<file path="src/rtl/fetch_sequencer_pkg.sv">
// rtl/fetch_sequencer_pkg.sv - fetch sequencer state encodings and reset PC
package fetch_sequencer_pkg;

    typedef enum logic [2:0] {
        ST_IDLE  = 3'd0,
        ST_FETCH = 3'd1,
        ST_HOLD  = 3'd2,
        ST_FLUSH = 3'd3,
        ST_HALT  = 3'd4
    } fetch_state_t;

    localparam int RESET_PC = 0;

    function automatic logic is_busy(input fetch_state_t st);
        return (st == ST_FETCH) || (st == ST_HOLD) || (st == ST_FLUSH);
    endfunction

endpackage

</file>
<file path="src/rtl/fetch_sequencer.sv">
// rtl/fetch_sequencer.sv - PC next-value mux and instruction fetch req/ack sequencer
module fetch_sequencer
    import fetch_sequencer_pkg::*;
#(
    parameter int AW = 11,
    parameter int IW = 32
) (
    input  logic          i_clk,
    input  logic          i_rst_n,
    input  logic          i_start,
    input  logic [AW-1:0] i_pc_cur,
    output logic [AW-1:0] o_pc_next,
    output logic          o_imem_req,
    output logic [AW-1:0] o_imem_addr,
    input  logic          i_imem_ack,
    input  logic [IW-1:0] i_imem_data,
    output logic [IW-1:0] o_instr_out,
    output logic          o_instr_valid,
    input  logic          i_decode_ready,
    input  logic          i_redirect_valid,
    input  logic [AW-1:0] i_redirect_target,
    input  logic          i_halt_req,
    output logic          o_busy,
    output logic          o_halted
);

    fetch_state_t  r_state;
    fetch_state_t  w_state_nxt;
    logic [AW-1:0] r_addr;
    logic [IW-1:0] r_instr;
    logic          r_instr_valid;
    logic [AW-1:0] w_pc_next;
    logic          w_enter_fetch;
    logic          w_load_instr;
    logic          w_clr_valid;

    always_ff @(posedge i_clk or negedge i_rst_n) begin
        if (!i_rst_n) begin
            r_state       <= ST_IDLE;
            r_addr        <= AW'(RESET_PC);
            r_instr       <= '0;
            r_instr_valid <= 1'b0;
        end else begin
            r_state <= w_state_nxt;
            // The fetch address is captured once per request so it stays stable until ack.
            if (w_enter_fetch) begin
                r_addr <= w_pc_next;
            end
            if (w_load_instr) begin
                r_instr       <= i_imem_data;
                r_instr_valid <= 1'b1;
            end else if (w_clr_valid) begin
                r_instr_valid <= 1'b0;
            end
        end
    end

    always_comb begin
        w_state_nxt   = r_state;
        w_pc_next     = i_pc_cur;
        w_enter_fetch = 1'b0;
        w_load_instr  = 1'b0;
        w_clr_valid   = 1'b0;
        case (r_state)
            ST_IDLE: begin
                if (i_start) begin
                    w_state_nxt   = ST_FETCH;
                    w_enter_fetch = 1'b1;
                end
            end
            ST_FETCH: begin
                if (i_imem_ack && i_redirect_valid) begin
                    w_pc_next     = i_redirect_target;
                    w_enter_fetch = 1'b1;
                end else if (i_imem_ack) begin
                    w_pc_next    = i_pc_cur + AW'(1);
                    w_load_instr = 1'b1;
                    w_state_nxt  = ST_HOLD;
                end else if (i_redirect_valid) begin
                    w_pc_next   = i_redirect_target;
                    w_state_nxt = ST_FLUSH;
                end
            end
            ST_FLUSH: begin
                // Old request must complete before the redirected fetch is issued.
                if (i_redirect_valid) begin
                    w_pc_next = i_redirect_target;
                end
                if (i_imem_ack) begin
                    w_state_nxt   = ST_FETCH;
                    w_enter_fetch = 1'b1;
                end
            end
            ST_HOLD: begin
                if (i_redirect_valid || i_decode_ready) begin
                    w_clr_valid = 1'b1;
                    if (i_redirect_valid) begin
                        w_pc_next = i_redirect_target;
                    end
                    if (i_decode_ready && i_halt_req) begin
                        w_state_nxt = ST_HALT;
                    end else begin
                        w_state_nxt   = ST_FETCH;
                        w_enter_fetch = 1'b1;
                    end
                end
            end
            ST_HALT: begin
                if (i_start) begin
                    w_state_nxt   = ST_FETCH;
                    w_enter_fetch = 1'b1;
                end
            end
            default: begin
                w_state_nxt = ST_IDLE;
            end
        endcase
    end

    assign o_pc_next     = w_pc_next;
    assign o_imem_req    = (r_state == ST_FETCH) || (r_state == ST_FLUSH);
    assign o_imem_addr   = r_addr;
    assign o_instr_out   = r_instr;
    assign o_instr_valid = r_instr_valid;
    assign o_busy        = is_busy(r_state);
    assign o_halted      = (r_state == ST_HALT);

endmodule
</file>
<file path="config.mk">
export PLATFORM = asap7
export DESIGN_NAME = fetch_sequencer
export DESIGN_NICKNAME = d
export VERILOG_FILES = /design/src/rtl/fetch_sequencer_pkg.sv /design/src/rtl/fetch_sequencer.sv
export SDC_FILE = /design/constraint.sdc
export NUM_CORES = 1
export LEC_CHECK = 0
export ABC_CLOCK_PERIOD_IN_PS = 656
export BUFFER_PORTS_ARGS = -buffer_cell BUFx2_ASAP7_75t_R
export CAP_MARGIN = 20
export CORE_MARGIN = 1.5
export CORE_UTILIZATION = 35
export CORNER = BC
export CTS_CLUSTER_SIZE = 25
export DETAILED_ROUTE_END_ITERATION = 7
export GPL_ROUTABILITY_DRIVEN = 0
export PLACE_DENSITY = 0.61
export SETUP_SLACK_MARGIN = 40.0
export SLEW_MARGIN = 30
export SYNTH_ARGS = -nofsm -noshare
export SYNTH_HDL_FRONTEND = slang
export SYNTH_SLANG_ARGS = --single-unit
</file>
<file path="constraint.sdc">
# times in ps, capacitances in fF
create_clock -name i_clk -period 656 [get_ports i_clk]
set_clock_uncertainty 20 [all_clocks]
set_input_delay 98.4 -clock i_clk [delete_from_list [all_inputs] [get_ports i_clk]]
set_output_delay 98.4 -clock i_clk [all_outputs]
set_load 0.5 [all_outputs]
</file>
* After elaboration in Yosys (flattened, before gate mapping) *
Cells that the tools add are included.

word-level totals
  output and inout port bits = 58
  word-level logic and storage cells = 49
  register bits after elaboration = 47
  input bits = 61

cells by class
  add/subtract/negate cells = 1
  mux-type cells = 25
  eq/ne operators = 9
  reductions and logical operators = 10

operators by type and width
  operator                                               number
  2-to-1 mux 11 bit                                      4
  case mux 11 bit (3 select lines)                       1
  2-to-1 mux 3 bit                                       7
  case mux 3 bit (4 select lines)                        1
  adder 11 x 1 -> 11 bit, second input constant          1
  2-to-1 mux 1 bit                                       11
  == test 3 x 2 -> 1 bit, second input constant          2
  inequality test 2 bit, second input constant           3
  AND reduction 5 bit                                    1
  logical OR 1 bit                                       4
  case mux 1 bit (4 select lines)                        1
  == test 3 x 1 -> 1 bit, second input constant          1
  == test 3 bit, second input constant                   1
  zero test 3 bit                                        1
  inequality test 3 bit, second input constant           1
  logical AND 1 bit                                      2
  inequality test 2 x 1 -> 1 bit, second input constant  1
  nonzero test 2 bit                                     1
  OR reduction 2 bit                                     1

* Longest topological paths before layout *
Gate-level depths: netlist (run 1).

  depth in word-level cells = 5
  mapped depth = 7
  mapped depth without buffers = 6

* Worst setup path after synthesis (run 1) *
Ideal clock, no wire load.

  path kind = input to output
  start = input i_pc_cur[1]
  end = output o_pc_next[9]
  slack = 302.1 ps
  data arrival time = 235.5 ps
  path buffers = 1
  cell stages on the path = 6
  required time = 537.6 ps
  cell sequence = BUFx2 AND4x1 AND5x1 AO21x1 AO31x2 OA21x2

between the ends
  longest elaborated chain between the ends = 4

RTL lines
  item                              RTL line               source
  start: declaration                fetch_sequencer.sv:11  input logic [AW-1:0] i_pc_cur,
  adder 11 x 1 -> 11 bit            fetch_sequencer.sv:76  w_pc_next = i_pc_cur + AW'(1);
  2-to-1 mux 11 bit                 fetch_sequencer.sv:75  end else if (i_imem_ack) begin
  2-to-1 mux 11 bit                 fetch_sequencer.sv:72  if (i_imem_ack && i_redirect_valid) begin
  case mux 11 bit (3 select lines)  fetch_sequencer.sv:64  case (r_state)
  end: declaration                  fetch_sequencer.sv:12  output logic [AW-1:0] o_pc_next,

Every way passes these cells.

* Worst setup path in the final report (run 1) *
  start = input i_redirect_valid
  end = output o_pc_next[3]

between the ends
  longest elaborated chain between the ends = 4
  elaborated cells on any way between the ends = 7
  classes of those cells = mux (5); reduce/logical (2)

RTL lines
  item                                  RTL line                                                             source
  start: declaration                    fetch_sequencer.sv:20                                                input logic i_redirect_valid,
  2-to-1 mux 11 bit                     fetch_sequencer.sv:79, fetch_sequencer.sv:86, fetch_sequencer.sv:97
  2-to-1 mux 11 bit                     fetch_sequencer.sv:75
  2-to-1 mux 11 bit                     fetch_sequencer.sv:72
  case mux 11 bit (3 select lines) (*)  fetch_sequencer.sv:64

Every way passes the cells marked *; elsewhere a longest branch is shown, timed or not.

==> reports/metrics.cfg, run 1 <==
[outcome]
status=completed

[clock_network]
clock_latency_ps=42
htree_levels=2
postCtsSetupBuffers=0
tritoncts=built
clk_pin_slew_ps=20
clock_sinks=47
cts_hold_buf=0
cts_made_buffers=5
clock_path_buffers=2
cts_resized=0
clock-root-buffer=BUFx4

[drt]
detail_route.iter0.violations=109
vias=3715
drc=0
ant_nets=0
routed_wl_um=1120
wire_per_inst_um=1.95
firstDrtPassIters=2
vias_per_cell=6.45

[placed_design]
dp_hpwl_um=859
io_buffer_count=118

[setup_path]
start_kind=input pin
end_kind=output pin
cp_data_required_time_ps=538
crit_arrival_ps=305
path_class=input pin to output pin
cp_max_fo=22

[power]
peakVddDrop_v=0.00373
p_leak_nw=26.9
powerDensity_nw_per_um2=11500

[finish]
drive_above_1_share=0.379
syn2layout_area_growth_pct=27.0
fin_util=0.453
insertedDiodeCount=0
nets=554
n_fill_cell=698

[sta]
tns_ps=0
finalCritPeriodShare=0.645
finalSetupViolCount=0
tightest_slew_ps=211
relSlewSlack=0.341
min_period_ps=423
drv_slew=0
fmax_mhz=2360
hold_viol_final=0
rsz0062_at_grt=no

[grt]
grt_pass1_vias=3340
grt_pass1_wl_um=1750
grt_overflow_total=0
track_usage=0.0642
grt_max_degree=66

[yosys]
yosysTopAreaCell=DFFASRHQNx1
ys_types=37
synth.cells.most_frequent=INVx1 (56), AO21x1 (54), DFFASRHQNx1 (47)
ys_top_cells_by_area=DFFASRHQNx1 (40%), AO21x1 (11%), NOR2x1 (6.9%)
ys_seq_area_frac=0.402
synthDominantCellAreaShare=0.402
synth.most_common_cell=INVx1
synth_cells=345
syn_area_per_cell_um2=0.129
syn_area_um2=44.4
async_flop_share=1.00
dominantRegCellSynth=DFFASRHQNx1
synth_seq_cells=47
yosysWarnings=1

[die]
initial_core_util=0.357
die_x_um=14.3
ios=119
die_y_um=14.3
rows=41
core_area_um2=124
die-area_um2=203

[hold_path]
hold_path_class=flip-flop to flip-flop

[flow_run]
drv_cap=0

## report_power, final
group	switching [mW]	internal [mW]	leakage, nW
Combinational	0.155	0.201	20.7
Sequential	0.0394	0.185	5.45
Clock	0.0349	0.0315	0.718
Total	0.229	0.418	26.9
## logic make-up (layout without fill, tap and decap cells)
group | Yosys count | count (layout) | share of synthesized area
AO/OA/AOI/OAI | 115 | 115 | 0.277
AND/OR/NAND/NOR | 95 | 95 | 0.197
buffers and inverters | 81 | 184 | 0.102
flip-flops | 47 | 47 | 0.402
XOR/XNOR | 6 | 6 | 0.0217
other | 1 | 47 | 0.000986
## path summary, 6_finish.rpt
kind,from,endpoint,slack (ps),depth (start not counted)
max,i_redirect_valid,o_pc_next[3],233,6
min in group asynchronous,i_rst_n,o_instr_out[18],62,1
min,o_imem_addr[10],o_imem_addr[10],30,2
max in group asynchronous,i_rst_n,r_state[1],523,1
max reg2reg,r_state[0],o_instr_out[31],349,5
min reg2reg,o_imem_addr[10],o_imem_addr[10],30,2
## placed cells by master, fill, tap and decap left out, drive strengths merged, types with 4 or more instances in the layout
cell type	n
BUF	126
OR3	12
NAND2	8
AND3	10
OR2	4
AOI21	6
AO22	12
OA211	4
OA21	21
AO21	54
AND2	14
DFFASRHQN	47
AND4	6
NOR2	35
AO221	4
INV	58
TIEHI	47
## layout make-up
class                   instances  area [µm²]  area share
clock buffers                   7       0.816      0.0145
clock inverters                 1      0.0875     0.00155
inverters                      57        2.51      0.0445
multi-input cells             216        22.0       0.390
flip-flops and latches         47        17.8       0.316
well taps                      82        2.39      0.0424
tie cells                      47        2.06      0.0365
repair buffers                119        8.69       0.154
## critical path, cell delays in order
cell	delay (ps)
BUFx2	30
INVx1	51
OA211x2	49
OA211x2	32
OR3x2	24
BUFx2	14
## metrics by stage
stage	total power [mW]	hold slack, ps	instances	area [µm²]	setup slack, ps
5_1_grt	0.675	32.7	576	56.4	225
3_5_place_dp	0.586	30.1	568	55.5	237
6_report	0.647	30.5	576	56.4	233
2_1_floorplan	0.479	27.0	391	46.4	302
4_1_cts	0.652	30.2	576	56.4	236
3_3_place_gp	0.583	28.7	568	55.5	238
## routing by layer
layer	routed length, µm	track usage
M2	460	0.157
M3	482	0.112
M4	118	0.0249
M5	60	0.0232
M6	0	0
M7	0	0
## sequential cells by signal, summed over array words and instances, names as in the netlist
register and flops:
o_instr_valid 1, r_state 3, o_imem_addr 11, o_instr_out 32
No activity file was read; power rests on OpenSTA's default activity.
==> run 2: changes to the inputs <==
--- a/config.mk
+++ b/config.mk
@@ -5,7 +5,7 @@
 export SDC_FILE = /design/constraint.sdc
 export NUM_CORES = 1
 export LEC_CHECK = 0
-export ABC_CLOCK_PERIOD_IN_PS = 656
+export ABC_CLOCK_PERIOD_IN_PS = 395
 export BUFFER_PORTS_ARGS = -buffer_cell BUFx2_ASAP7_75t_R
 export CAP_MARGIN = 20
 export CORE_MARGIN = 1.5
==> constraint.sdc (replaced) <==
# times in ps, capacitances in fF
create_clock -name i_clk -period 395 [get_ports i_clk]
set_clock_uncertainty 20 [all_clocks]
set_input_delay 59.25 -clock i_clk [delete_from_list [all_inputs] [get_ports i_clk]]
set_output_delay 59.25 -clock i_clk [all_outputs]
set_load 0.5 [all_outputs]
==> run 2 against run 1 <==
Against the previous run: clock-buffer cell count decreased by 2; core utilization grew 0.40 points; routed wire length is 0.18% higher; design area rose by 0.88%; worst hold slack worse by 26 ps; sequential power up 63%; global-route usage increased by 0.12 points; first-iteration DRC count shrank 26%; via count rose by 0.97%; clock power grew 52%; largest cell class unchanged.
==> reports/metrics.cfg, run 2 (same netlist as run 1, synthesis figures left out) <==
[sta]
setup_ws_ps=57.1
fmax_mhz=2960
rsz0062_at_grt=no
finalSetupViolCount=0
drv_slew=0
min_period_ps=338
hold_viol_final=0
hold-worst-slack_ps=4.82
tns_ps=0
relSlewSlack=0.392
tightest_slew_ps=195
finalCritPeriodShare=0.856

[setup_path]
endpoint=o_pc_next[6]
reg2reg_depth=5
cp_data_required_time_ps=316
path_class=flip-flop to output pin
end_kind=output pin
start_kind=flip-flop
rrSetupSlack_ps=103
r2r-end=o_imem_addr[7]
crit_arrival_ps=259
worstSetupStartpoint=r_state[1]
r2r-start=r_state[1]
cp_max_fo=14

[drt]
wire_per_inst_um=1.94
drc=0
detail_route.iter0.violations=81
ant_nets=0
routed_wl_um=1120
vias_per_cell=6.47
vias=3751
firstDrtPassIters=4

[power]
powerDensity_nw_per_um2=18800
peakVddDrop_v=0.00610
p_leak_nw=27.1
power_mw=1.07

[die]
initial_core_util=0.357
die_y_um=14.3
core_area_um2=124
rows=41
die-area_um2=203
die_x_um=14.3
ios=119

[flow_run]
drv_cap=0

[placed_design]
dp_hpwl_um=876
place_area_um2=55.6
dp.cells=570
io_buffer_count=118
dpl_worst_slack_ps=86.4

[clock_network]
cts_made_buffers=5
cts_hold_buf=0
clock_latency_ps=44
clock-root-buffer=BUFx4
postCtsSetupBuffers=0
htree_levels=2
clock_sinks=47
cts_resized=0
clk_pin_slew_ps=22
tritoncts=built
clock_path_buffers=2

[finish]
layout_commonest_cell=BUFx2
syn2layout_area_growth_pct=28.2
nets=558
fin_util=0.457
drive_above_1_share=0.384
fin_cells=580
insertedDiodeCount=0
largest_reg_flops=32
final_cell_mix=BUFx2 (118), INVx1 (56), AO21x1 (54)
final_cell_area_um2=56.9

[grt]
grt_max_degree=66
grt_overflow_total=0
grt_pass1_vias=3431
track_usage=0.0654
grt_pass1_wl_um=1760

[outcome]
status=completed

[hold_path]
hold_path_class=input pin to flip-flop

run 2: changes by cell type in the layout (fill, tap and decap cells not counted):
cell,change
INVx3,+1
BUFx6f,+1
BUFx12,-1
BUFx3,+3
CKINVDCx5p33,+1
BUFx2,-1
run 2: worst min-delay path by stage:
| stage | from | endpoint | slack [ps] | cells past startpoint |
|---|---|---|---|---|
| after global routing | i_imem_data[21] | o_instr_out[21] | 3 | 2 |
| after global placement | o_imem_addr[10] | o_imem_addr[10] | 29 | 2 |
| after detailed placement | o_imem_addr[10] | o_imem_addr[10] | 29 | 2 |
| after CTS | i_imem_data[24] | o_instr_out[24] | 4 | 2 |
| final | i_imem_data[20] | o_instr_out[20] | 5 | 2 |
| after floorplan | i_rst_n | o_imem_addr[0] | 22 | 0 |
run 2: layout make-up:
type                    count  area [µm²]
clock inverters             3       0.481
fillers                   708        67.5
flip-flops and latches     47        17.8
inverters                  57        2.51
repair buffers            123        9.10
well taps                  82        2.39
clock buffers               5       0.510
multi-input cells         216        22.0
tie cells                  47        2.06
run 2: layer usage:
metal | up-vias | track usage | wire length, µm
M7 | - | 0 | 0
M6 | 0 | 0 | 0
M5 | 2 | 0.0254 | 59
M4 | 68 | 0.0291 | 138
M3 | 267 | 0.112 | 472
M2 | 2000 | 0.158 | 452
M1 | 1414 | - | -
run 2: where the power goes:
| group | internal [mW] | switching (mW) |
|---|---|---|
| Sequential | 0.307 | 0.0593 |
| Combinational | 0.339 | 0.264 |
| Clock | 0.0361 | 0.0648 |
| Total | 0.682 | 0.388 |
run 2: worst max-delay path, stage by stage (launching register included):
cell and delay [ps]:
DFFASRHQNx1 66, INVx1 45, AND2x2 28, AO21x1 18
AO22x1 25, AO21x1 17, BUFx2 13
==> run 3: changes to the inputs <==
--- a/config.mk
+++ b/config.mk
@@ -5,7 +5,7 @@
 export SDC_FILE = /design/constraint.sdc
 export NUM_CORES = 1
 export LEC_CHECK = 0
-export ABC_CLOCK_PERIOD_IN_PS = 395
+export ABC_CLOCK_PERIOD_IN_PS = 419
 export BUFFER_PORTS_ARGS = -buffer_cell BUFx2_ASAP7_75t_R
 export CAP_MARGIN = 20
 export CORE_MARGIN = 1.5
==> constraint.sdc (replaced) <==
# times in ps, capacitances in fF
create_clock -name i_clk -period 419 [get_ports i_clk]
set_clock_uncertainty 20 [all_clocks]
set_input_delay 62.85 -clock i_clk [delete_from_list [all_inputs] [get_ports i_clk]]
set_output_delay 62.85 -clock i_clk [all_outputs]
set_load 0.5 [all_outputs]
==> run 3 against run 2 <==
Against the previous run: non-clock buffer count shrank 2; sequential power is 4% lower; flip-flop and latch count unchanged; via count down 1.5%; cell count down 0.34%.
==> reports/metrics.cfg, run 3 (same netlist as run 1, synthesis figures left out) <==
[setup_path]
path_class=flip-flop to output pin
cp_data_required_time_ps=336
crit_arrival_ps=279
cp_max_fo=11
path_buf_inv=2
crit_chain=INVx1 -> OA211x2 -> OA211x2 -> OR3x2 -> BUFx2
cpMostUsedCell=OA211x2
slowest_stage=DFFASRHQNx1
slowest_delay_ps=74
critPathTopFamily=compound AO/OA/AOI/OAI gates
reg2reg_depth=5
end_kind=output pin
crit_cells=5
start_kind=flip-flop

[drt]
drc=0
wire_per_inst_um=1.92
detail_route.iter0.violations=129
firstDrtPassIters=2
vias_per_cell=6.39
vias=3695
routed_wl_um=1110
ant_nets=0

[die]
core_area_um2=124
die_y_um=14.3
initial_core_util=0.357
rows=41
die-area_um2=203
die_x_um=14.3
ios=119

[sta]
setup_ws_ps=57.5
tightest_slew_ps=209
finalCritPeriodShare=0.863
drv_slew=0
finalSetupViolCount=0
min_period_ps=361
fmax_mhz=2770
rsz0062_at_grt=no
hold_viol_final=0
hold-worst-slack_ps=9.84
relSlewSlack=0.347
tns_ps=0

[flow_run]
drv_cap=0

[finish]
layout_commonest_cell=BUFx2
final_cell_mix=BUFx2 (119), INVx1 (56), AO21x1 (54)
multiInputGateArea_um2=22.0
n_fill_cell=718
nets=556
largest_reg_flops=32
drive_above_1_share=0.381
insertedDiodeCount=0
regArea_um2=17.8
syn2layout_area_growth_pct=27.4

[clock_network]
htree_levels=2
clock_latency_ps=44
cts_hold_buf=0
postCtsSetupBuffers=0
tritoncts=built
clock-root-buffer=BUFx4
clock_sinks=47
cts_made_buffers=5
clk_pin_slew_ps=21
clock_path_buffers=2
cts_resized=0

[power]
peakVddDrop_v=0.00670
powerDensity_nw_per_um2=17900
p_leak_nw=27.0

[grt]
grt_max_degree=66
grt_pass1_wl_um=1760
track_usage=0.0646
grt_pass1_vias=3476
grt_overflow_total=0

[hold_path]
hold_path_class=input pin to flip-flop
worst_hold_path.num_cells=2

[outcome]
status=completed

[placed_design]
io_buffer_count=118
dpl_worst_slack_ps=109
dp_hpwl_um=860

run 3: changes by cell type in the layout (fill, tap and decap cells not counted), sizes merged:
cell	before	now
CKINVDC	1	0
INV	59	58
run 3: path summary, 6_finish.rpt:
check	from	to	slack [ps]
setup / recovery	r_state[0]	o_pc_next[3]	58
hold / removal	i_imem_data[30]	o_instr_out[30]	10
setup reg to reg	r_state[0]	o_instr_out[11]	108
hold reg to reg	o_imem_addr[10]	o_imem_addr[10]	29
max in group asynchronous	i_rst_n	o_instr_out[31]	323
min in group asynchronous	i_rst_n	o_instr_out[20]	28
run 3: stage by stage:
step	total power, mW	cells	area [µm²]	utilization
after floorplan	0.750	391	46.4	-
after global placement	0.912	570	55.6	0.447
after detailed placement	0.916	570	55.6	0.447
after CTS	1.02	578	56.5	0.455
after global routing	1.06	578	56.5	0.455
final	1.01	578	56.5	0.455
run 3: area by class of cell:
cell class                      instances  share of cell area
Multi-Input combinational cell        216               0.389
Sequential cell                        47               0.315
Timing Repair Buffer                  121               0.157
Inverter                               57              0.0444
Tap cell                               82              0.0423
Tie cell                               47              0.0364
Clock buffer                            7              0.0144
Clock inverter                          1             0.00155
run 3: power breakdown:
part / leakage (nW) / total [mW] / switching (mW) / internal [mW]
clock network: 0.718 / 0.104 / 0.0543 / 0.0493
logic: 20.8 / 0.554 / 0.239 / 0.315
registers: 5.45 / 0.352 / 0.0621 / 0.290
total: 27.0 / 1.01 / 0.356 / 0.654
run 3: metal layers:
layer,part of all wire,global-route usage,routed length (µm)
M7,0,0,0
M6,0,0,0
M5,0.058,0.0266,64
M4,0.10,0.0262,116
M3,0.43,0.113,477
M2,0.41,0.153,453
